The PDK used here is IHP SG13G2 with a modified .lib file: the timing, capacitance and power values were changed, while the .lef, .gds and wire RC files are unchanged. All results below are for the modified .lib, and differ from what the original PDK gives.

==> config.mk <==
export PLATFORM = ihp-sg13g2
export DESIGN_NAME = pc_branch_unit
export DESIGN_NICKNAME = d
export VERILOG_FILES = /design/src/rtl/pc_branch_unit.sv
export SDC_FILE = /design/constraint.sdc
export NUM_CORES = 1
export LEC_CHECK = 0
export CAP_MARGIN = 15
export CELL_PAD_IN_SITES_DETAIL_PLACEMENT = 1
export CELL_PAD_IN_SITES_GLOBAL_PLACEMENT = 1
export CORE_UTILIZATION = 48
export DETAILED_ROUTE_END_ITERATION = 6
export DONT_BUFFER_PORTS = 1
export GPL_TIMING_DRIVEN = 1
export LIB_FILES = /design/modified/sg13g2_stdcell_typ_1p20V_25C.lib
export PLACE_DENSITY = 0.83
export SYNTH_ARGS = -nofsm -noshare
export SYNTH_HDL_FRONTEND = slang
export SYNTH_SLANG_ARGS = --single-unit
==> constraint.sdc <==
create_clock -name clk -period 2.1 [get_ports clk]
set_clock_uncertainty 0.1 [all_clocks]
set_input_delay 0.21 -clock clk [delete_from_list [all_inputs] [get_ports clk]]
set_output_delay 0.21 -clock clk [all_outputs]
set_load 0.005 [all_outputs]
==> src/rtl/pc_branch_unit.sv <==
// Program counter, architectural flag register (N, V, Z) and halt state for the 16-bit single-cycle core.
// Resolves conditional branches on registered flags and selects the next fetch address.
module pc_branch_unit #(
   parameter logic [15:0] RESET_PC = 16'h0000,
   parameter int unsigned IMM_W    = 9
) (
   input  logic             clk,
   input  logic             rst_n,
   input  logic [2:0]       flag_in,
   input  logic             flag_wr,
   input  logic             stall,
   input  logic             is_branch,
   input  logic             is_branch_reg,
   input  logic             is_halt,
   input  logic [2:0]       cond,
   input  logic [IMM_W-1:0] imm,
   input  logic [15:0]      reg_target,
   output logic [15:0]      pc,
   output logic [15:0]      pc_plus2,
   output logic [2:0]       flag,
   output logic             taken,
   output logic             halted
);

   localparam int unsigned PC_W = 16;

   typedef enum logic {
      ST_RUN    = 1'b0,
      ST_HALTED = 1'b1
   } state_t;

   state_t          state_q;
   state_t          state_d;
   logic [PC_W-1:0] pc_d;
   logic [PC_W-1:0] br_offset;
   logic [PC_W-1:0] br_target;
   logic [2:0]      flag_d;
   logic            flag_n;
   logic            flag_v;
   logic            flag_z;
   logic            cond_true;
   logic            run_en;

   assign flag_n = flag[0];
   assign flag_v = flag[1];
   assign flag_z = flag[2];

   // Branch conditions only ever see flags written by earlier instructions.
   always_comb begin
      cond_true = 1'b0;
      case (cond)
         3'b000:  cond_true = ~flag_z;
         3'b001:  cond_true = flag_z;
         3'b010:  cond_true = ~flag_z & ~flag_n;
         3'b011:  cond_true = flag_n;
         3'b100:  cond_true = flag_z | (~flag_z & ~flag_n);
         3'b101:  cond_true = flag_n | flag_z;
         3'b110:  cond_true = flag_v;
         default: cond_true = 1'b1;
      endcase
   end

   assign taken     = (is_branch | is_branch_reg) & cond_true & (state_q == ST_RUN);
   assign pc_plus2  = pc + PC_W'(2);
   assign br_offset = PC_W'($signed(imm)) << 1;
   assign br_target = pc_plus2 + br_offset;
   assign run_en    = (state_q == ST_RUN) & ~stall;

   // Next-state: halt outranks both branch kinds, PC-relative outranks register branch.
   always_comb begin
      state_d = state_q;
      pc_d    = pc;
      flag_d  = flag;
      if (run_en) begin
         if (flag_wr) begin
            flag_d = flag_in;
         end
         if (is_halt) begin
            state_d = ST_HALTED;
         end else if (taken && is_branch) begin
            pc_d = br_target;
         end else if (taken && is_branch_reg) begin
            pc_d = reg_target;
         end else begin
            pc_d = pc_plus2;
         end
      end
   end

   always_ff @(posedge clk or negedge rst_n) begin
      if (!rst_n) begin
         state_q <= ST_RUN;
         pc      <= RESET_PC;
         flag    <= 3'b000;
         halted  <= 1'b0;
      end else begin
         state_q <= state_d;
         pc      <= pc_d;
         flag    <= flag_d;
         halted  <= (state_d == ST_HALTED);
      end
   end

endmodule

==> ihp-sg13g2_excerpts/config.mk <==
# Some lines of ihp-sg13g2/config.mk
# The design's config.mk overrides what is set with ?=.
export DONT_USE_CELLS += \
sg13g2_lgcp_1 \
sg13g2_sighold \
sg13g2_slgcp_1 \
sg13g2_dfrbp_2
export IO_PLACER_V ?= Metal2
export IO_PLACER_H ?= Metal3
export MIN_ROUTING_LAYER    ?= Metal2
export MAX_ROUTING_LAYER    ?= Metal5
==> ihp-sg13g2_excerpts/tech.lef <==
# Some lines of ihp-sg13g2/lef/sg13g2_tech.lef
LAYER Metal2
  TYPE ROUTING ;
  DIRECTION VERTICAL ;
  PITCH 0.48 ;
  WIDTH 0.20 ;
END Metal2
LAYER Metal3
  TYPE ROUTING ;
  DIRECTION HORIZONTAL ;
  PITCH 0.42 ;
  WIDTH 0.20 ;
END Metal3
LAYER Metal4
  TYPE ROUTING ;
  DIRECTION VERTICAL ;
  PITCH 0.48 ;
  WIDTH 0.20 ;
END Metal4
LAYER Metal5
  TYPE ROUTING ;
  DIRECTION HORIZONTAL ;
  PITCH 0.42 ;
  WIDTH 0.20 ;
END Metal5
# Some lines of ihp-sg13g2/lef/sg13g2_stdcell.lef
SITE CoreSite
  CLASS CORE ;
  SIZE 0.48 BY 3.78 ;
END CoreSite
==> ihp-sg13g2_excerpts/setRC.tcl <==
# Some lines of ihp-sg13g2/setRC.tcl
# kohm/um and pF/um, for estimates until the routed wires are extracted.
set_layer_rc -layer Metal2 -resistance 2.53519E-03 -capacitance 1.69121E-04
set_layer_rc -layer Metal3 -resistance 1.54329E-03 -capacitance 1.82832E-04
set_layer_rc -layer Metal4 -resistance 6.31424E-04 -capacitance 1.66454E-04
set_layer_rc -layer Metal5 -resistance 6.84051E-04 -capacitance 8.57431E-05
set_wire_rc -signal -resistance 2.07259E-03 -capacitance 1.73072E-04
set_wire_rc -clock -resistance 2.48603E-03 -capacitance 1.44812E-04
==> ihp-sg13g2_excerpts/modified/cells.lib <==
/* modified .lib: these are not the original PDK's values */
/* An excerpt, not the whole library; the values are the modified ones that the flow read. It holds,
   for a selection of cell families, the type with the most instances after synthesis (run 1). It
   also covers part of the worst setup path after synthesis (run 1). Delay tables are given for some
   arcs of that path, cut to the rows and columns near its slews and loads. Of an arc's conditions,
   only those that set its delay on the path are kept. Further tables are examples, with their first
   few index points only. Other cells, attributes and tables are omitted. */
/* /design/modified/sg13g2_stdcell_typ_1p20V_25C.lib (modified) */
library (sg13g2_stdcell_typ_1p20V_25C) {
  delay_model : table_lookup;
  capacitive_load_unit (1,pf);
  leakage_power_unit : "1pW";
  time_unit : "1ns";
  voltage_unit : "1V";
  input_threshold_pct_fall : 50;
  input_threshold_pct_rise : 50;
  nom_voltage : 1.2;
  output_threshold_pct_fall : 50;
  output_threshold_pct_rise : 50;
  slew_lower_threshold_pct_fall : 20;
  slew_lower_threshold_pct_rise : 20;
  slew_upper_threshold_pct_fall : 80;
  slew_upper_threshold_pct_rise : 80;
  power_lut_template (POWER_7x7ds1) {
    variable_1 : input_transition_time;
    variable_2 : total_output_net_capacitance;
  }
  lu_table_template (TIMING_DELAY_7x7ds1) {
    variable_1 : input_net_transition;
    variable_2 : total_output_net_capacitance;
  }
  power_lut_template (passive_POWER_7x1ds1) {
    variable_1 : input_transition_time;
  }
  cell (sg13g2_a21oi_1) {
    area : 9.072;
    cell_leakage_power : 60.6728;
    pin (Y) {
      direction : "output";
      function : "!((A1*A2)+B1)";
    }
    pin (A1) {
      direction : "input";
      capacitance : 0.00382768;
      rise_capacitance : 0.00379212;
      fall_capacitance : 0.00386324;
    }
    pin (A2) {
      direction : "input";
      capacitance : 0.00387285;
      rise_capacitance : 0.00393169;
      fall_capacitance : 0.00381401;
    }
    pin (B1) {
      direction : "input";
      capacitance : 0.00365543;
      rise_capacitance : 0.00374498;
      fall_capacitance : 0.00356589;
    }
  }
  cell (sg13g2_a221oi_1) {
    area : 14.5152;
    pin (Y) {
      direction : "output";
      function : "!((A1*A2)+(B1*B2)+C1)";
      timing () {
        related_pin : "A2";
        timing_sense : negative_unate;
        timing_type : combinational;
        when : "(A1 * B1 * !B2 * !C1)";
        cell_rise (TIMING_DELAY_7x7ds1) {
          index_1 ("0.0186, 0.0966, 0.174");
          index_2 ("0.0234, 0.039, 0.0648");
          values ( \
            "0.286451, 0.409958, 0.61393", \
            "0.314823, 0.438516, 0.642975", \
            "0.3359, 0.45979, 0.664264" \
          );
        }
      }
    }
    pin (A1) {
      direction : "input";
      capacitance : 0.00376752;
      rise_capacitance : 0.00373539;
      fall_capacitance : 0.00379965;
    }
    pin (A2) {
      direction : "input";
      capacitance : 0.00381314;
      rise_capacitance : 0.00387447;
      fall_capacitance : 0.00375182;
    }
    pin (B1) {
      direction : "input";
      capacitance : 0.00371415;
      rise_capacitance : 0.00370359;
      fall_capacitance : 0.00372472;
    }
    pin (B2) {
      direction : "input";
      capacitance : 0.00383615;
      rise_capacitance : 0.00391827;
      fall_capacitance : 0.00375404;
    }
    pin (C1) {
      direction : "input";
      capacitance : 0.00362699;
      rise_capacitance : 0.00372538;
      fall_capacitance : 0.00352861;
    }
  }
  cell (sg13g2_and3_1) {
    area : 12.7008;
    cell_leakage_power : 127.596;
    pin (X) {
      direction : "output";
      function : "(A*B*C)";
    }
    pin (A) {
      direction : "input";
      capacitance : 0.00271322;
      rise_capacitance : 0.0027056;
      fall_capacitance : 0.00272083;
    }
    pin (B) {
      direction : "input";
      capacitance : 0.00269042;
      rise_capacitance : 0.00273549;
      fall_capacitance : 0.00264535;
    }
    pin (C) {
      direction : "input";
      capacitance : 0.00269905;
      rise_capacitance : 0.00275697;
      fall_capacitance : 0.00264113;
    }
  }
  cell (sg13g2_and4_1) {
    area : 14.5152;
    pin (X) {
      direction : "output";
      function : "(A*B*C*D)";
      timing () {
        related_pin : "B";
        timing_sense : positive_unate;
        timing_type : combinational;
        cell_fall (TIMING_DELAY_7x7ds1) {
          index_1 ("0.0186, 0.0966, 0.174");
          index_2 ("0.001, 0.0234");
          values ( \
            "0.0496994, 0.0912269", \
            "0.0767023, 0.118965", \
            "0.0946454, 0.138135" \
          );
        }
      }
    }
    pin (A) {
      direction : "input";
      capacitance : 0.00253565;
      rise_capacitance : 0.00252135;
      fall_capacitance : 0.00254996;
    }
    pin (B) {
      direction : "input";
      capacitance : 0.0026705;
      rise_capacitance : 0.00270738;
      fall_capacitance : 0.0026336;
    }
    pin (C) {
      direction : "input";
      capacitance : 0.00266557;
      rise_capacitance : 0.00271242;
      fall_capacitance : 0.00261873;
    }
    pin (D) {
      direction : "input";
      capacitance : 0.00267409;
      rise_capacitance : 0.00273104;
      fall_capacitance : 0.00261713;
    }
  }
  cell (sg13g2_buf_1) {
    area : 7.2576;
    cell_leakage_power : 119.142;
    pin (X) {
      direction : "output";
      function : "A";
    }
    pin (A) {
      direction : "input";
      capacitance : 0.00230866;
      rise_capacitance : 0.00233858;
      fall_capacitance : 0.00227873;
    }
  }
  cell (sg13g2_buf_4) {
    area : 14.5152;
    pin (X) {
      direction : "output";
      function : "A";
      timing () {
        related_pin : "A";
        timing_sense : positive_unate;
        timing_type : combinational;
        cell_fall (TIMING_DELAY_7x7ds1) {
          index_1 ("0.0186, 0.0966");
          index_2 ("0.001, 0.0936, 0.156");
          values ( \
            "0.0449601, 0.0911851, 0.116682", \
            "0.0718885, 0.11884, 0.14445" \
          );
        }
      }
    }
    pin (A) {
      direction : "input";
      capacitance : 0.00377619;
      rise_capacitance : 0.00393638;
      fall_capacitance : 0.00361601;
    }
  }
  cell (sg13g2_dfrbpq_1) {
    area : 48.9888;
    cell_leakage_power : 367.572;
    pin (Q) {
      direction : "output";
      function : "IQ";
      timing () {
        related_pin : "CLK";
        timing_sense : non_unate;
        timing_type : rising_edge;
        cell_fall (TIMING_DELAY_7x7ds1) {
          index_1 ("0.0186, 0.0966, 0.174");
          index_2 ("0.0234, 0.039");
          values ( \
            "0.184024, 0.214483", \
            "0.217231, 0.247811", \
            "0.239454, 0.270001" \
          );
        }
      }
    }
    pin (CLK) {
      direction : "input";
      capacitance : 0.0026035;
      rise_capacitance : 0.00279119;
      fall_capacitance : 0.00238453;
      internal_power () {
        rise_power (passive_POWER_7x1ds1) {
          index_1 ("0.0186, 0.0966, 0.174");
          values ( \
            "0.00983165, 0.00948784, 0.00951134" \
          );
        }
      }
    }
    pin (D) {
      direction : "input";
      capacitance : 0.00133444;
      rise_capacitance : 0.00132496;
      fall_capacitance : 0.00134394;
    }
    pin (RESET_B) {
      direction : "input";
      capacitance : 0.00478146;
      rise_capacitance : 0.00479079;
      fall_capacitance : 0.00477368;
    }
    ff (IQ,IQN) {
      clear : "RESET_B'";
      clocked_on : "CLK";
      next_state : "D";
    }
  }
  cell (sg13g2_inv_1) {
    area : 5.4432;
    cell_leakage_power : 72.4537;
    pin (Y) {
      direction : "output";
      function : "!(A)";
      timing () {
        related_pin : "A";
        timing_sense : negative_unate;
        timing_type : combinational;
        cell_rise (TIMING_DELAY_7x7ds1) {
          index_1 ("0.0186, 0.0966");
          index_2 ("0.001, 0.0234");
          values ( \
            "0.0121332, 0.0500892", \
            "0.0235017, 0.0751536" \
          );
        }
      }
    }
    pin (A) {
      direction : "input";
      capacitance : 0.0026954;
      rise_capacitance : 0.00274405;
      fall_capacitance : 0.00264677;
    }
  }
  cell (sg13g2_mux2_1) {
    area : 18.144;
    cell_leakage_power : 214.315;
    pin (X) {
      direction : "output";
      function : "(!S*A0)+(S*A1)";
    }
    pin (A0) {
      direction : "input";
      capacitance : 0.00283616;
      rise_capacitance : 0.00287947;
      fall_capacitance : 0.00279284;
    }
    pin (A1) {
      direction : "input";
      capacitance : 0.0029423;
      rise_capacitance : 0.00298544;
      fall_capacitance : 0.00289917;
    }
    pin (S) {
      direction : "input";
      capacitance : 0.00515132;
      rise_capacitance : 0.00519852;
      fall_capacitance : 0.00510411;
    }
  }
  cell (sg13g2_mux2_2) {
    area : 19.9584;
    pin (X) {
      direction : "output";
      function : "(!S*A0)+(S*A1)";
      timing () {
        related_pin : "S";
        timing_sense : negative_unate;
        timing_type : combinational;
        when : "(A0 * !A1)";
        cell_fall (TIMING_DELAY_7x7ds1) {
          index_1 ("0.0186, 0.0966");
          index_2 ("0.001, 0.0468");
          values ( \
            "0.116771, 0.174144", \
            "0.141121, 0.198679" \
          );
        }
      }
    }
    pin (A0) {
      direction : "input";
      capacitance : 0.00282752;
      rise_capacitance : 0.00286778;
      fall_capacitance : 0.00278725;
    }
    pin (A1) {
      direction : "input";
      capacitance : 0.00293278;
      rise_capacitance : 0.00297318;
      fall_capacitance : 0.00289237;
    }
    pin (S) {
      direction : "input";
      capacitance : 0.00514302;
      rise_capacitance : 0.00519037;
      fall_capacitance : 0.00509567;
    }
  }
  cell (sg13g2_nand2_1) {
    area : 7.2576;
    cell_leakage_power : 47.9349;
    pin (Y) {
      direction : "output";
      function : "!(A*B)";
    }
    pin (A) {
      direction : "input";
      capacitance : 0.00360741;
      rise_capacitance : 0.00365955;
      fall_capacitance : 0.00355528;
    }
    pin (B) {
      direction : "input";
      capacitance : 0.00372265;
      rise_capacitance : 0.00387004;
      fall_capacitance : 0.00357525;
    }
  }
  cell (sg13g2_nand3_1) {
    area : 9.072;
    pin (Y) {
      direction : "output";
      function : "!(A*B*C)";
      timing () {
        related_pin : "A";
        timing_sense : negative_unate;
        timing_type : combinational;
        cell_rise (TIMING_DELAY_7x7ds1) {
          index_1 ("0.0186, 0.0966");
          index_2 ("0.001, 0.0234");
          values ( \
            "0.0222882, 0.0777669", \
            "0.042886, 0.11516" \
          );
        }
      }
    }
    pin (A) {
      direction : "input";
      capacitance : 0.00359971;
      rise_capacitance : 0.00364467;
      fall_capacitance : 0.00355475;
    }
    pin (B) {
      direction : "input";
      capacitance : 0.00376186;
      rise_capacitance : 0.00389364;
      fall_capacitance : 0.00363009;
    }
    pin (C) {
      direction : "input";
      capacitance : 0.00372396;
      rise_capacitance : 0.00387531;
      fall_capacitance : 0.00357261;
    }
  }
  cell (sg13g2_nor2_1) {
    area : 7.2576;
    cell_leakage_power : 56.388;
    pin (Y) {
      direction : "output";
      function : "!(A+B)";
      timing () {
        related_pin : "A";
        timing_sense : negative_unate;
        timing_type : combinational;
        cell_rise (TIMING_DELAY_7x7ds1) {
          index_1 ("0.0186, 0.0966");
          index_2 ("0.001, 0.0234");
          values ( \
            "0.0339778, 0.140063", \
            "0.0531446, 0.165272" \
          );
        }
      }
    }
    pin (A) {
      direction : "input";
      capacitance : 0.00322312;
      rise_capacitance : 0.00319291;
      fall_capacitance : 0.00325333;
    }
    pin (B) {
      direction : "input";
      capacitance : 0.0030942;
      rise_capacitance : 0.00317234;
      fall_capacitance : 0.00301606;
    }
  }
  cell (sg13g2_o21ai_1) {
    area : 9.072;
    cell_leakage_power : 65.8528;
    pin (Y) {
      direction : "output";
      function : "!((A1+A2)*B1)";
      timing () {
        related_pin : "A1";
        timing_sense : negative_unate;
        timing_type : combinational;
        cell_rise (TIMING_DELAY_7x7ds1) {
          index_1 ("0.0186, 0.0966, 0.174");
          index_2 ("0.001, 0.0234");
          values ( \
            "0.0407733, 0.136412", \
            "0.0581625, 0.15618", \
            "0.0694692, 0.173097" \
          );
        }
      }
      internal_power () {
        related_pin : "B1";
        rise_power (POWER_7x7ds1) {
          index_1 ("0.0186, 0.0966, 0.174");
          index_2 ("0.001, 0.0234");
          values ( \
            "0.00162257, 0.00211461", \
            "0.00147563, 0.00188848", \
            "0.00161769, 0.00174989" \
          );
        }
      }
    }
    pin (A1) {
      direction : "input";
      capacitance : 0.003911;
      rise_capacitance : 0.00401845;
      fall_capacitance : 0.00380355;
    }
    pin (A2) {
      direction : "input";
      capacitance : 0.0038751;
      rise_capacitance : 0.00409195;
      fall_capacitance : 0.00365825;
    }
    pin (B1) {
      direction : "input";
      capacitance : 0.00372317;
      rise_capacitance : 0.00382756;
      fall_capacitance : 0.00361878;
    }
  }
  cell (sg13g2_or2_1) {
    area : 9.072;
    cell_leakage_power : 106.852;
    pin (X) {
      direction : "output";
      function : "(A+B)";
    }
    pin (A) {
      direction : "input";
      capacitance : 0.00254281;
      rise_capacitance : 0.00253308;
      fall_capacitance : 0.00255254;
    }
    pin (B) {
      direction : "input";
      capacitance : 0.00236603;
      rise_capacitance : 0.00241943;
      fall_capacitance : 0.00231263;
    }
  }
  cell (sg13g2_or4_1) {
    area : 14.5152;
    pin (X) {
      direction : "output";
      function : "(A+B+C+D)";
      timing () {
        related_pin : "D";
        timing_sense : positive_unate;
        timing_type : combinational;
        cell_fall (TIMING_DELAY_7x7ds1) {
          index_1 ("0.0186, 0.0966");
          index_2 ("0.001, 0.0234");
          values ( \
            "0.128052, 0.206969", \
            "0.151584, 0.230823" \
          );
        }
      }
    }
    pin (A) {
      direction : "input";
      capacitance : 0.00266549;
      rise_capacitance : 0.00267905;
      fall_capacitance : 0.00265192;
    }
    pin (B) {
      direction : "input";
      capacitance : 0.00257206;
      rise_capacitance : 0.00260822;
      fall_capacitance : 0.00253592;
    }
    pin (C) {
      direction : "input";
      capacitance : 0.00253832;
      rise_capacitance : 0.00259083;
      fall_capacitance : 0.00248582;
    }
    pin (D) {
      direction : "input";
      capacitance : 0.00245376;
      rise_capacitance : 0.00256117;
      fall_capacitance : 0.00234635;
    }
  }
  cell (sg13g2_xnor2_1) {
    area : 14.5152;
    cell_leakage_power : 171.395;
    pin (Y) {
      direction : "output";
      function : "!(A^B)";
      timing () {
        related_pin : "A";
        timing_sense : non_unate;
        timing_type : combinational;
        cell_rise (TIMING_DELAY_7x7ds1) {
          index_1 ("0.0186, 0.0966, 0.174");
          index_2 ("0.001, 0.0234, 0.039");
          values ( \
            "0.0429729, 0.147268, 0.218314", \
            "0.0647309, 0.172681, 0.244014", \
            "0.0782473, 0.19463, 0.26658" \
          );
        }
      }
      internal_power () {
        related_pin : "B";
        rise_power (POWER_7x7ds1) {
          index_1 ("0.0186, 0.0966");
          index_2 ("0.001, 0.0234");
          values ( \
            "0.00644327, 0.0064165", \
            "0.00617015, 0.00629785" \
          );
        }
      }
    }
    pin (A) {
      direction : "input";
      capacitance : 0.00657749;
      rise_capacitance : 0.00661633;
      fall_capacitance : 0.00653866;
    }
    pin (B) {
      direction : "input";
      capacitance : 0.00595332;
      rise_capacitance : 0.00597824;
      fall_capacitance : 0.0059284;
    }
  }
}
Results with the modified .lib:
Cells and area after synthesis (run 1), for the excerpt's cell types:

Instances and area
* o21ai_1: number 34, total area 308.4 sq um
* nand2_1: number 31, total area 225.0 sq um
* nor2_1: number 28, total area 203.2 sq um
* inv_1: number 22, total area 119.8 sq um
* a21oi_1: number 21, total area 190.5 sq um
* dfrbpq_1: number 20, total area 979.8 sq um
* xnor2_1: number 18, total area 261.3 sq um
* buf_1: number 15, total area 108.9 sq um
* mux2_1: number 14, total area 254.0 sq um
* nand3_1: number 11, total area 99.8 sq um
* a221oi_1: number 9, total area 130.6 sq um
* or2_1: number 6, total area 54.4 sq um
* and3_1: number 5, total area 63.5 sq um
* and4_1: number 4, total area 58.1 sq um
* or4_1: number 3, total area 43.5 sq um
* mux2_2: number 2, total area 39.9 sq um
* buf_4: number 2, total area 29.0 sq um
* other types (16): number 83, total area 932.1 sq um
* total: number 328, total area 4101.9 sq um

Worst setup path after synthesis (run 1), arc by arc:

Ideal clock, no wire load.

* kind: register to register
* clock arrival at the launching flip-flop: 0.0000 ns

Arc by arc
* dfrbpq_1: arc CLK->Q, transitions rise->fall, slew at the input 0.0000 ns, fanout 8, output load 0.0305 pF, arc delay 0.1899 ns
* and4_1: arc B->X, transitions fall->fall, slew at the input 0.0877 ns, fanout 1, output load 0.0036 pF, arc delay 0.0786 ns
* buf_4: arc A->X, transitions fall->fall, slew at the input 0.0193 ns, fanout 6, output load 0.0180 pF, arc delay 0.0537 ns
* and2_1: arc B->X, transitions fall->fall, slew at the input 0.0207 ns, fanout 3, output load 0.0143 pF, arc delay 0.0691 ns
* a21o_1: arc B1->X, transitions fall->fall, slew at the input 0.0393 ns, fanout 2, output load 0.0076 pF, arc delay 0.1059 ns
* a221oi_1: arc A2->Y, transitions fall->rise, slew at the input 0.0368 ns, fanout 7, output load 0.0273 pF, arc delay 0.3240 ns
* a21o_2: arc A2->X, transitions rise->rise, slew at the input 0.3631 ns, fanout 2, output load 0.0116 pF, arc delay 0.1924 ns
* a21o_2: arc A2->X, transitions rise->rise, slew at the input 0.0440 ns, fanout 5, output load 0.0208 pF, arc delay 0.1212 ns
* mux2_2: arc S->X, transitions rise->fall, slew at the input 0.0577 ns, fanout 2, output load 0.0059 pF, arc delay 0.1351 ns
* or4_1: arc D->X, transitions fall->fall, slew at the input 0.0301 ns, fanout 1, output load 0.0036 pF, arc delay 0.1405 ns
* nand3_1: arc A->Y, transitions fall->rise, slew at the input 0.0400 ns, fanout 1, output load 0.0013 pF, arc delay 0.0288 ns

* arrival time: 1.4393 ns
* required time: 1.8955 ns
* slack: 0.4562 ns

Results with the modified .lib:
==> summary.txt, run 1 <==
final instance area -> 0.004133 sq mm
post-route antenna net violation count -> 0
RSZ-0062 raised after global routing -> no
Metal3 Usage GRT -> 13.78%
die width -> 127.4 um
Clock Latency Late Sink -> 0.13 ns
setup TNS -> 0 ns
Synth cell types -> 33
Tmin final -> 1.730 ns
FMAX -> 577.9 MHz
I/O Buffers -> 0
R2R depth -> 10
initial antenna violation count -> 0
GPL Wtd Cong -> 0.4879
fill count -> 630
Fin. Hold Viols -> 0
mapped cell area -> 0.004102 sq mm
Reg2Reg Launch Point -> pc[3]
Reg2Reg Setup Slack -> 0.37 ns
crit path DAT -> 1.65 ns
VDD IR max -> 1189 uV
period utilization -> 82.40%
diode count -> 0
routing usage on Metal4 -> 0.3828%
Synth Net Count -> 366
via count -> 2,363
hold buffer count at CTS -> 0
top post-synthesis cells by area -> dfrbpq_1, o21ai_1, xnor2_1, mux2_1, nand2_1
dominant cell type by area after synthesis -> dfrbpq_1
initial DRC count -> 143
crit path from -> pc[3]
TritonCTS clock tree -> built
drt pass-1 iters -> 4
CTS Sinks -> 20
clock buffer count from CTS -> 5
Chip Height -> 127.4 um
Worst Hold End -> state_q
total grt overflow -> 0
DRT Wirelength -> 10,840 um
CP Max Fanout -> 8
Seq/Total Area, Yosys -> 23.89%
Startpoint Class -> flop
Clock Tree Buf Depth -> 2
htree depth -> 2
Min-Delay Path Class -> in -> reg
Syn Inst Count -> 328
Post-CTS Setup Repair Bufs -> 0
Syn-to-layout area delta -> 0.7518%
Slew Limit Fails -> 0
clock root buffer -> buf_4
worst r2r dst -> pc[10]
min-delay src -> stall
slew at the pin closest to its max-slew limit -> 0.3069 ns
P_leak -> 158.7 nW
FF+latch count, synth -> 20
Site Rows -> 24
Metal2 Use GR -> 24.23%
Top Usage Layer GRT -> Metal2
dpl hpwl -> 8598 um
status -> complete, no violations
Setup Viol. Count Final -> 0
post-cts repair resize count -> 0
top-area cell type share of the netlist area -> 23.89%
headroom to the max-slew limit -> 87.76%
total global-route track usage -> 9.273%
IO Pins -> 75
Hold Path Cell Cnt -> 1
Max-cap violations -> 0
core box area -> 0.008361 sq mm
PwrDens -> 177.6 mW/mm^2
largest net degree at the start of global routing -> 21
vias in the first global route -> 2,459
initial core utilization -> 49.07%
die footprint -> 0.01624 sq mm
num tapcells -> 0
WL/cell -> 32.56 um
fin nets -> 373
fin util -> 49.44%
crit path capture type -> flop
max-fanout violation count -> 0
Remaining DRCs -> 0
clock slew at reported path FFs -> 0.03 ns
post-DR vias/cell -> 7.096
Worst EP required -> 2.02 ns
Synth Warn # -> 1
Area after DPL -> 0.004061 sq mm
critical path type -> reg -> reg
global-route wire length before repair -> 16,960 um
fraction of layout cells with a size suffix above 1 -> 3.904%
post-synthesis average cell area -> 12.51 sq um
-- synth_stat cells --
master / number
a21oi_1: 21
buf_8: 2
inv_1: 22
xnor2_1: 18
nor3_2: 2
or4_1: 3
xor2_1: 5
buf_1: 15
nor2_1: 28
nand3_1: 11
buf_2: 1
or2_1: 6
or3_1: 1
nand3b_1: 5
mux2_1: 14
nor4_1: 7
a22oi_1: 12
nand4_1: 6
a21o_2: 2
nor2b_1: 4
dfrbpq_1: 20
mux2_2: 2
and4_1: 4
a21oi_2: 1
buf_4: 2
nand2_1: 31
and2_1: 5
o21ai_1: 34
nor3_1: 15
a21o_1: 7
a221oi_1: 9
nand2b_1: 8
and3_1: 5
-- where the power goes --
group / internal [mW] / switching, mW
clock network: 0.0545 / 0.0928
logic: 0.0362 / 0.0718
registers: 0.464 / 0.0149
total: 0.554 / 0.180
-- logic make-up after synthesis --
group	count (synthesis)	synth area share [%]
and+or+nand+nor	141	31.41
AOI/OAI and AO/OA	86	21.75
buffers and inverters	42	7.652
xor gates and xnor gates	23	8.139
DFF	20	23.89
muxes	16	7.166
-- flip-flops by register name, indices dropped and copies added (netlist names) --
register and cells:
flag 3, pc 16, state_q 1
-- how the worst max path moves through the flow --
stage / endpoint / slack (ns) / cells after the start
floorplan: pc[15] / 0.46 / 10
global route: pc[12] / 0.25 / 10
detailed placement: pc[10] / 0.39 / 10
global placement: pc[15] / 0.44 / 10
finish: pc[10] / 0.37 / 10
CTS: pc[10] / 0.37 / 10
-- metrics by stage --
step	total power [mW]	std cells	hold WS [ns]	worst slack, ns
2_1_floorplan	0.5740	328	0.1376	0.4562
3_3_place_gp	0.5840	328	0.1673	0.4377
3_5_place_dp	0.5893	328	0.1704	0.3860
4_1_cts	0.7377	333	0.03178	0.3668
5_1_grt	0.7699	333	0.02730	0.2532
6_report	0.7339	333	0.03675	0.3697
-- layout by cell type, fill, tap and decap left out, types with 2 or more instances in the layout --
| master | netlist | final |
|---|---|---|
| a21o_1 | 7 | 7 |
| a21o_2 | 2 | 2 |
| a21oi_1 | 21 | 21 |
| a221oi_1 | 9 | 9 |
| a22oi_1 | 12 | 12 |
| and2_1 | 5 | 5 |
| and3_1 | 5 | 5 |
| and4_1 | 4 | 4 |
| buf_1 | 15 | 19 |
| buf_4 | 2 | 6 |
| dfrbpq_1 | 20 | 20 |
| inv_1 | 22 | 22 |
| mux2_1 | 14 | 14 |
| mux2_2 | 2 | 2 |
| nand2_1 | 31 | 31 |
| nand2b_1 | 8 | 8 |
| nand3_1 | 11 | 11 |
| nand3b_1 | 5 | 5 |
| nand4_1 | 6 | 6 |
| nor2_1 | 28 | 28 |
| nor2b_1 | 4 | 4 |
| nor3_1 | 15 | 15 |
| nor3_2 | 2 | 2 |
| nor4_1 | 7 | 7 |
| o21ai_1 | 34 | 34 |
| or2_1 | 6 | 6 |
| or4_1 | 3 | 3 |
| xnor2_1 | 18 | 18 |
| xor2_1 | 5 | 5 |
-- final cells by class --
cell class | instances | area [sq um] | area share, %
multi-input cells | 266 | 2809 | 67.95
flip-flops and latches | 20 | 979.8 | 23.71
repair buffers | 20 | 152.4 | 3.687
inverters | 22 | 119.8 | 2.897
clock buffers | 5 | 72.58 | 1.756
-- routing by layer --
layer / vias up / wire (um) / share of wire [%]
Metal3: 30 / 4613 / 43
Metal4: 0 / 205 / 1.9
Metal1: 1194 / - / -
Metal5: - / 0 / 0
Metal2: 1139 / 6023 / 56
-- worst max-delay path: stages (launching register included) --
cell      delay, ns
dfrbpq_1       0.26
and4_1         0.20
and2_1         0.11
xnor2_1        0.19
inv_1          0.08
and2_1         0.07
a21o_2         0.13
a21oi_2        0.16
a21oi_1        0.10
mux2_1         0.10
a221oi_1       0.11
Power figures use the tool's default switching activity.
==> inputs of run 2 (changes only) <==
--- a/config.mk
+++ b/config.mk
@@ -5,15 +5,16 @@
 export SDC_FILE = /design/constraint.sdc
 export NUM_CORES = 1
 export LEC_CHECK = 0
+export ABC_AREA = 1
 export CAP_MARGIN = 15
 export CELL_PAD_IN_SITES_DETAIL_PLACEMENT = 1
 export CELL_PAD_IN_SITES_GLOBAL_PLACEMENT = 1
-export CORE_UTILIZATION = 48
+export CORE_UTILIZATION = 46
 export DETAILED_ROUTE_END_ITERATION = 6
 export DONT_BUFFER_PORTS = 1
 export GPL_TIMING_DRIVEN = 1
 export LIB_FILES = /design/modified/sg13g2_stdcell_typ_1p20V_25C.lib
-export PLACE_DENSITY = 0.83
+export PLACE_DENSITY = 0.82
 export SYNTH_ARGS = -nofsm -noshare
 export SYNTH_HDL_FRONTEND = slang
 export SYNTH_SLANG_ARGS = --single-unit
==> constraint.sdc (replaced) <==
create_clock -name clk -period 1.65 [get_ports clk]
set_clock_uncertainty 0.1 [all_clocks]
set_input_delay 0.165 -clock clk [delete_from_list [all_inputs] [get_ports clk]]
set_output_delay 0.165 -clock clk [all_outputs]
set_load 0.005 [all_outputs]
Results with the modified .lib:
==> run 2 against run 1 <==
Effect of this change: the run now ends with setup timing unresolved; global-route usage up 0.32 points; power increased to 4.2 times the previous value; synthesized cell count shrank 11%; via count is 3.5% lower; critical path depth up 14; final cell count rose by 15%; combinational power increased to 17 times the previous value; critical path type unchanged.
==> summary.txt, run 2 <==
synth cell count leaders -> o21ai_1, inv_1, nor2_1
Tmin final -> 1.865 ns
largest net degree at the start of global routing -> 21
post-route antenna net violation count -> 0
top-area cell type share of the netlist area -> 28.68%
Largest register FFs -> 16
Area after DPL -> 0.003720 sq mm
DRT Wirelength -> 10,370 um
Min-Delay Path Class -> in -> async
vias in the first global route -> 2,265
xor and xnor area share after synthesis -> 7.648%
Setup Viol. Count Final -> 7
num tapcells -> 0
violated checks -> setup timing
VDD IR max -> 5233 uV
Site Rows -> 22
commonest non-fill, non-tap cell in the layout -> buf_1
via count -> 2,280
fin nets -> 419
DP Worst Slack -> -0.1075 ns
WL/cell -> 27.14 um
CTS Sinks -> 20
Top reg by flops -> pc
FMAX -> 536.3 MHz
Max-cap violations -> 0
final instance area -> 0.004186 sq mm
Worst EP required -> 1.58 ns
IO Pins -> 75
Syn-to-layout area delta -> 22.52%
total global-route track usage -> 9.591%
post-synthesis mux area share -> 2.124%
Total Power -> 3.066 mW
Top FF cell, synth -> dfrbpq_1
crit path capture type -> flop
period utilization -> 113.0%
clock buffer count from CTS -> 5
headroom to the max-slew limit -> 91.40%
drt pass-1 iters -> 4
mapped cell area -> 0.003417 sq mm
Fin. Hold Viols -> 0
RSZ-0062 raised after global routing -> yes
dpl hpwl -> 7351 um
post-DR vias/cell -> 5.969
slew at the pin closest to its max-slew limit -> 0.2157 ns
Synth cell types -> 29
global-route wire length before repair -> 15,570 um
fraction of layout cells with a size suffix above 1 -> 13.09%
simple-gate share of the synthesized area -> 27.35%
GPL Wtd Cong -> 0.4966
Clock Latency Late Sink -> 0.14 ns
highest-count cells in the layout ignoring fill and taps -> buf_1, o21ai_1, inv_1, nor2_1, nand2_1
Slew Limit Fails -> 0
top post-synthesis cells by area -> dfrbpq_1, o21ai_1, nor2_1, inv_1, nand2_1
P_leak -> 109.3 nW
Synth Warn # -> 1
most common cell in the synthesized netlist -> o21ai_1
die width -> 121.2 um
post-synthesis average cell area -> 11.66 sq um
TritonCTS clock tree -> built
Synth Net Count -> 331
initial DRC count -> 115
status -> complete, but fails checks
dominant cell type by area after synthesis -> dfrbpq_1
initial core utilization -> 47.82%
htree depth -> 2
PwrDens -> 732.4 mW/mm^2
clock slew at reported path FFs -> 0.04 ns
diode count -> 0
crit path DAT -> 1.80 ns
worst setup margin -> -0.2148 ns
Compound-Gate Fraction of Synth Area -> 22.89%
critical path type -> reg -> reg
largest family of logic cells by synthesized area -> simple AND/OR/NAND/NOR gates
Remaining DRCs -> 0
die footprint -> 0.01468 sq mm
CP Max Fanout -> 3
Clock Tree Buf Depth -> 2
biggest regs -> pc x16, flag x3, state_q x1
total grt overflow -> 0
clock root buffer -> buf_4
I/O Buffers -> 0
Startpoint Class -> flop
initial antenna violation count -> 0
max-fanout violation count -> 0
Syn Inst Count -> 293
FF+latch count, synth -> 20
Min Hold Slack -> 0.008962 ns
core box area -> 0.007145 sq mm
Seq/Total Area, Yosys -> 28.68%
hold buffer count at CTS -> 0
setup TNS -> -0.9389 ns
Chip Height -> 121.2 um
## run 2: cells by family after synthesis
logic type | count (synthesis)
buffers and inverters | 59
AOI/OAI and AO/OA | 83
and+or+nand+nor | 109
xor gates and xnor gates | 18
DFF | 20
muxes | 4
## run 2: timing repair
action / CTS / global route
resized for setup: 10 / 12
pin swaps: 11 / 18
setup buffers: 29 / 18
endpoints found under the setup margin: 5 / 8
## run 2: per-stage QoR
step                utilization, %  std cells
finish                       58.58        382
global route                 58.58        382
CTS                          56.83        374
detailed placement           52.06        337
global placement             52.06        337
floorplan                        -        293
## run 2: layout make-up
| type | count | area, sq um |
|---|---|---|
| fillers | 571 | 2959 |
| multi-input cells | 214 | 2079 |
| flip-flops and latches | 20 | 983.4 |
| repair buffers | 89 | 723.9 |
| inverters | 51 | 304.8 |
| clock buffers | 8 | 94.35 |
## run 2: worst paths after layout
check	from	endpoint	slack, ns	depth (start not counted)
min in group clk	flag_in[0]	flag[0]	0.01	2
hold / removal	rst_n	pc[9]	0.009	0
hold reg to reg	pc[12]	pc[12]	0.18	2
setup reg to reg	pc[2]	pc[15]	-0.21	24
max in group asynchronous	rst_n	pc[3]	1.41	0
setup / recovery	pc[2]	pc[15]	-0.21	24
## run 2: report_power, final
group / total (mW) / internal [mW] / switching [mW]
sequential: 0.973 / 0.822 / 0.151
clock: 0.210 / 0.0822 / 0.128
combinational: 1.88 / 0.689 / 1.19
## run 2: metal layers
layer | wire, um | vias to the layer above | global-route usage [%]
Metal1 | - | 1128 | -
Metal2 | 6166 | 1095 | 26.69
Metal3 | 3905 | 57 | 13.29
Metal4 | 297 | 0 | 0
Metal5 | 0 | - | 0
## run 2: worst max-delay path, stage by stage (launching register included)
cell      delay [ns]
dfrbpq_2        0.18
nand2_2         0.07
buf_2           0.07
xnor2_1         0.12
nor2_2          0.06
o21ai_1         0.10
buf_2           0.08
inv_2           0.02
nor2b_2         0.05
nor2b_2         0.03
nor2b_2         0.05
nor2b_2         0.03
o21ai_1         0.10
o21ai_1         0.07
nor2b_2         0.05
o21ai_1         0.06
nor2b_2         0.06
o21ai_1         0.07
nor2b_2         0.05
o21ai_1         0.05
o21ai_1         0.09
nand2_1         0.07
nor2b_1         0.06
nor2b_1         0.04
nor2b_1         0.03
==> inputs of run 3 (changes only) <==
--- a/config.mk
+++ b/config.mk
@@ -5,16 +5,15 @@
 export SDC_FILE = /design/constraint.sdc
 export NUM_CORES = 1
 export LEC_CHECK = 0
-export ABC_AREA = 1
 export CAP_MARGIN = 15
 export CELL_PAD_IN_SITES_DETAIL_PLACEMENT = 1
 export CELL_PAD_IN_SITES_GLOBAL_PLACEMENT = 1
-export CORE_UTILIZATION = 46
+export CORE_UTILIZATION = 48
 export DETAILED_ROUTE_END_ITERATION = 6
 export DONT_BUFFER_PORTS = 1
 export GPL_TIMING_DRIVEN = 1
 export LIB_FILES = /design/modified/sg13g2_stdcell_typ_1p20V_25C.lib
-export PLACE_DENSITY = 0.82
+export PLACE_DENSITY = 0.83
 export SYNTH_ARGS = -nofsm -noshare
 export SYNTH_HDL_FRONTEND = slang
 export SYNTH_SLANG_ARGS = --single-unit
Results with the modified .lib:
==> run 3 against run 2 <==
Effect of this change: the run now ends clean; non-clock buffer count decreased by 45; register-to-register slack improved by 0.31 ns; worst hold slack improved by 0.0068 ns; setup slack improved by 0.31 ns; sequential cell count unchanged; sequential power decreased by 38%; power decreased by 69%; design area increased by 3.4%; combinational power decreased by 92%; maximum frequency increased by 20%; critical path depth decreased by 13; global-route usage decreased by 0.057 points.
==> summary.txt, run 3 (synthesized netlist as in run 1, its figures left out) <==
Tmin final -> 1.553 ns
post-route antenna net violation count -> 0
via count -> 2,515
clock slew at reported path FFs -> 0.03 ns
FMAX -> 643.7 MHz
DP Cell Count -> 347
core box area -> 0.008361 sq mm
DRT Wirelength -> 11,500 um
critical path type -> reg -> reg
Min-Delay Path Class -> in -> async
slew at the pin closest to its max-slew limit -> 0.4273 ns
CTS Sinks -> 20
fraction of layout cells with a size suffix above 1 -> 6.162%
final cell count without fillers -> 357
largest net degree at the start of global routing -> 21
clock buffer count from CTS -> 5
Reg power frac -> 64.4%
Clock Power Share -> 19.5%
htree depth -> 2
die footprint -> 0.01624 sq mm
dpl hpwl -> 9113 um
biggest regs -> pc x16, flag x3, state_q x1
TritonCTS clock tree -> built
Slew Limit Fails -> 0
IO Pins -> 75
Top reg by flops -> pc
Remaining DRCs -> 0
max-fanout violation count -> 0
initial DRC count -> 184
period utilization -> 94.15%
Clock Tree Buf Depth -> 2
switching power -> 0.2313 mW
headroom to the max-slew limit -> 82.96%
status -> complete, no violations
I/O Buffers -> 0
Combinational Power Share -> 16.1%
total global-route track usage -> 9.534%
Internal Power -> 0.7119 mW
P_leak -> 149.0 nW
Startpoint Class -> flop
Min Hold Slack -> 0.01571 ns
Max-cap violations -> 0
Fin. Hold Viols -> 0
VDD IR max -> 2166 uV
global-route wire length before repair -> 17,330 um
post-DR vias/cell -> 7.045
switch share -> 24.52%
highest-count cells in the layout ignoring fill and taps -> buf_1, o21ai_1, nand2_1, nor2_1, inv_1
initial core utilization -> 49.07%
num tapcells -> 0
commonest non-fill, non-tap cell in the layout -> buf_1
PwrDens -> 218.0 mW/mm^2
die width -> 127.4 um
initial antenna violation count -> 0
Worst EP required -> 1.56 ns
fin util -> 51.76%
Syn-to-layout area delta -> 5.484%
fin nets -> 397
total grt overflow -> 0
vias in the first global route -> 2,575
clock root buffer -> buf_4
diode count -> 0
drt pass-1 iters -> 4
Setup Viol. Count Final -> 0
Clock Latency Late Sink -> 0.13 ns
Largest register FFs -> 16
Chip Height -> 127.4 um
WL/cell -> 32.20 um
crit path DAT -> 1.46 ns
GPL Wtd Cong -> 0.4862
crit path capture type -> flop
CP Max Fanout -> 7
Site Rows -> 24
run 3: power groups by stage:
stage | clock network [mW] | registers (mW) | logic (mW)
after floorplan | 0 | 0.606 | 0.124
after global placement | 0 | 0.610 | 0.140
after detailed placement | 0 | 0.611 | 0.147
after CTS | 0.190 | 0.605 | 0.150
after global routing | 0.211 | 0.609 | 0.169
final | 0.184 | 0.608 | 0.152
run 3: timing repair:
item	4_1_cts	5_1_grt
gates resized for setup	0	5
hold buffers	1	0
setup endpoints to repair	3	10
endpoints found under the hold margin	1	0
setup buffers	1	3
pin swaps	1	2
run 3: critical path, cell delays in order (launching register included):
cell      delay [ns]
dfrbpq_2        0.20
and4_2          0.18
and2_2          0.10
a21o_1          0.09
a221oi_1        0.07
buf_2           0.08
buf_1           0.07
a21oi_1         0.11
o21ai_1         0.08
a21oi_1         0.09
mux2_1          0.13
a221oi_1        0.12
run 3: final timing paths:
check | from | endpoint | slack (ns) | cells past startpoint
worst max-delay path | pc[2] | pc[10] | 0.1 | 11
worst min-delay path | rst_n | pc[14] | 0.02 | 0
worst max register to register | pc[2] | pc[10] | 0.1 | 11
worst min register to register | state_q | state_q | 0.18 | 2
max in group asynchronous | rst_n | pc[0] | 1.41 | 0
min in group clk | is_halt | state_q | 0.02 | 2
run 3: metrics by stage:
step                      power (mW)    TNS, ns  cell area (sq um)  setup slack (ns)
after detailed placement      0.7580   -0.03922               4195          -0.01403
final                         0.9434          0               4327           0.09659
after CTS                     0.9453          0               4293          0.004284
after floorplan               0.7306          0               4102          0.006211
after global placement        0.7496          0               4195           0.04839
after global routing          0.9887  -0.003213               4327         -0.003213
run 3: layout make-up:
| type | instances | area [sq um] |
|---|---|---|
| repair buffers | 44 | 337.5 |
| fillers | 651 | 4033 |
| clock buffers | 5 | 72.58 |
| multi-input cells | 266 | 2812 |
| inverters | 22 | 119.8 |
| flip-flops and latches | 20 | 985.2 |
run 3: layer usage:
layer   vias to the layer above  global-route usage [%]  routed length [um]
Metal5                        -                       0                   0
Metal1                     1241                       -                   -
Metal2                     1193                   24.56                6177
Metal3                       81                   14.14                4844
Metal4                        0                  0.7951                 472
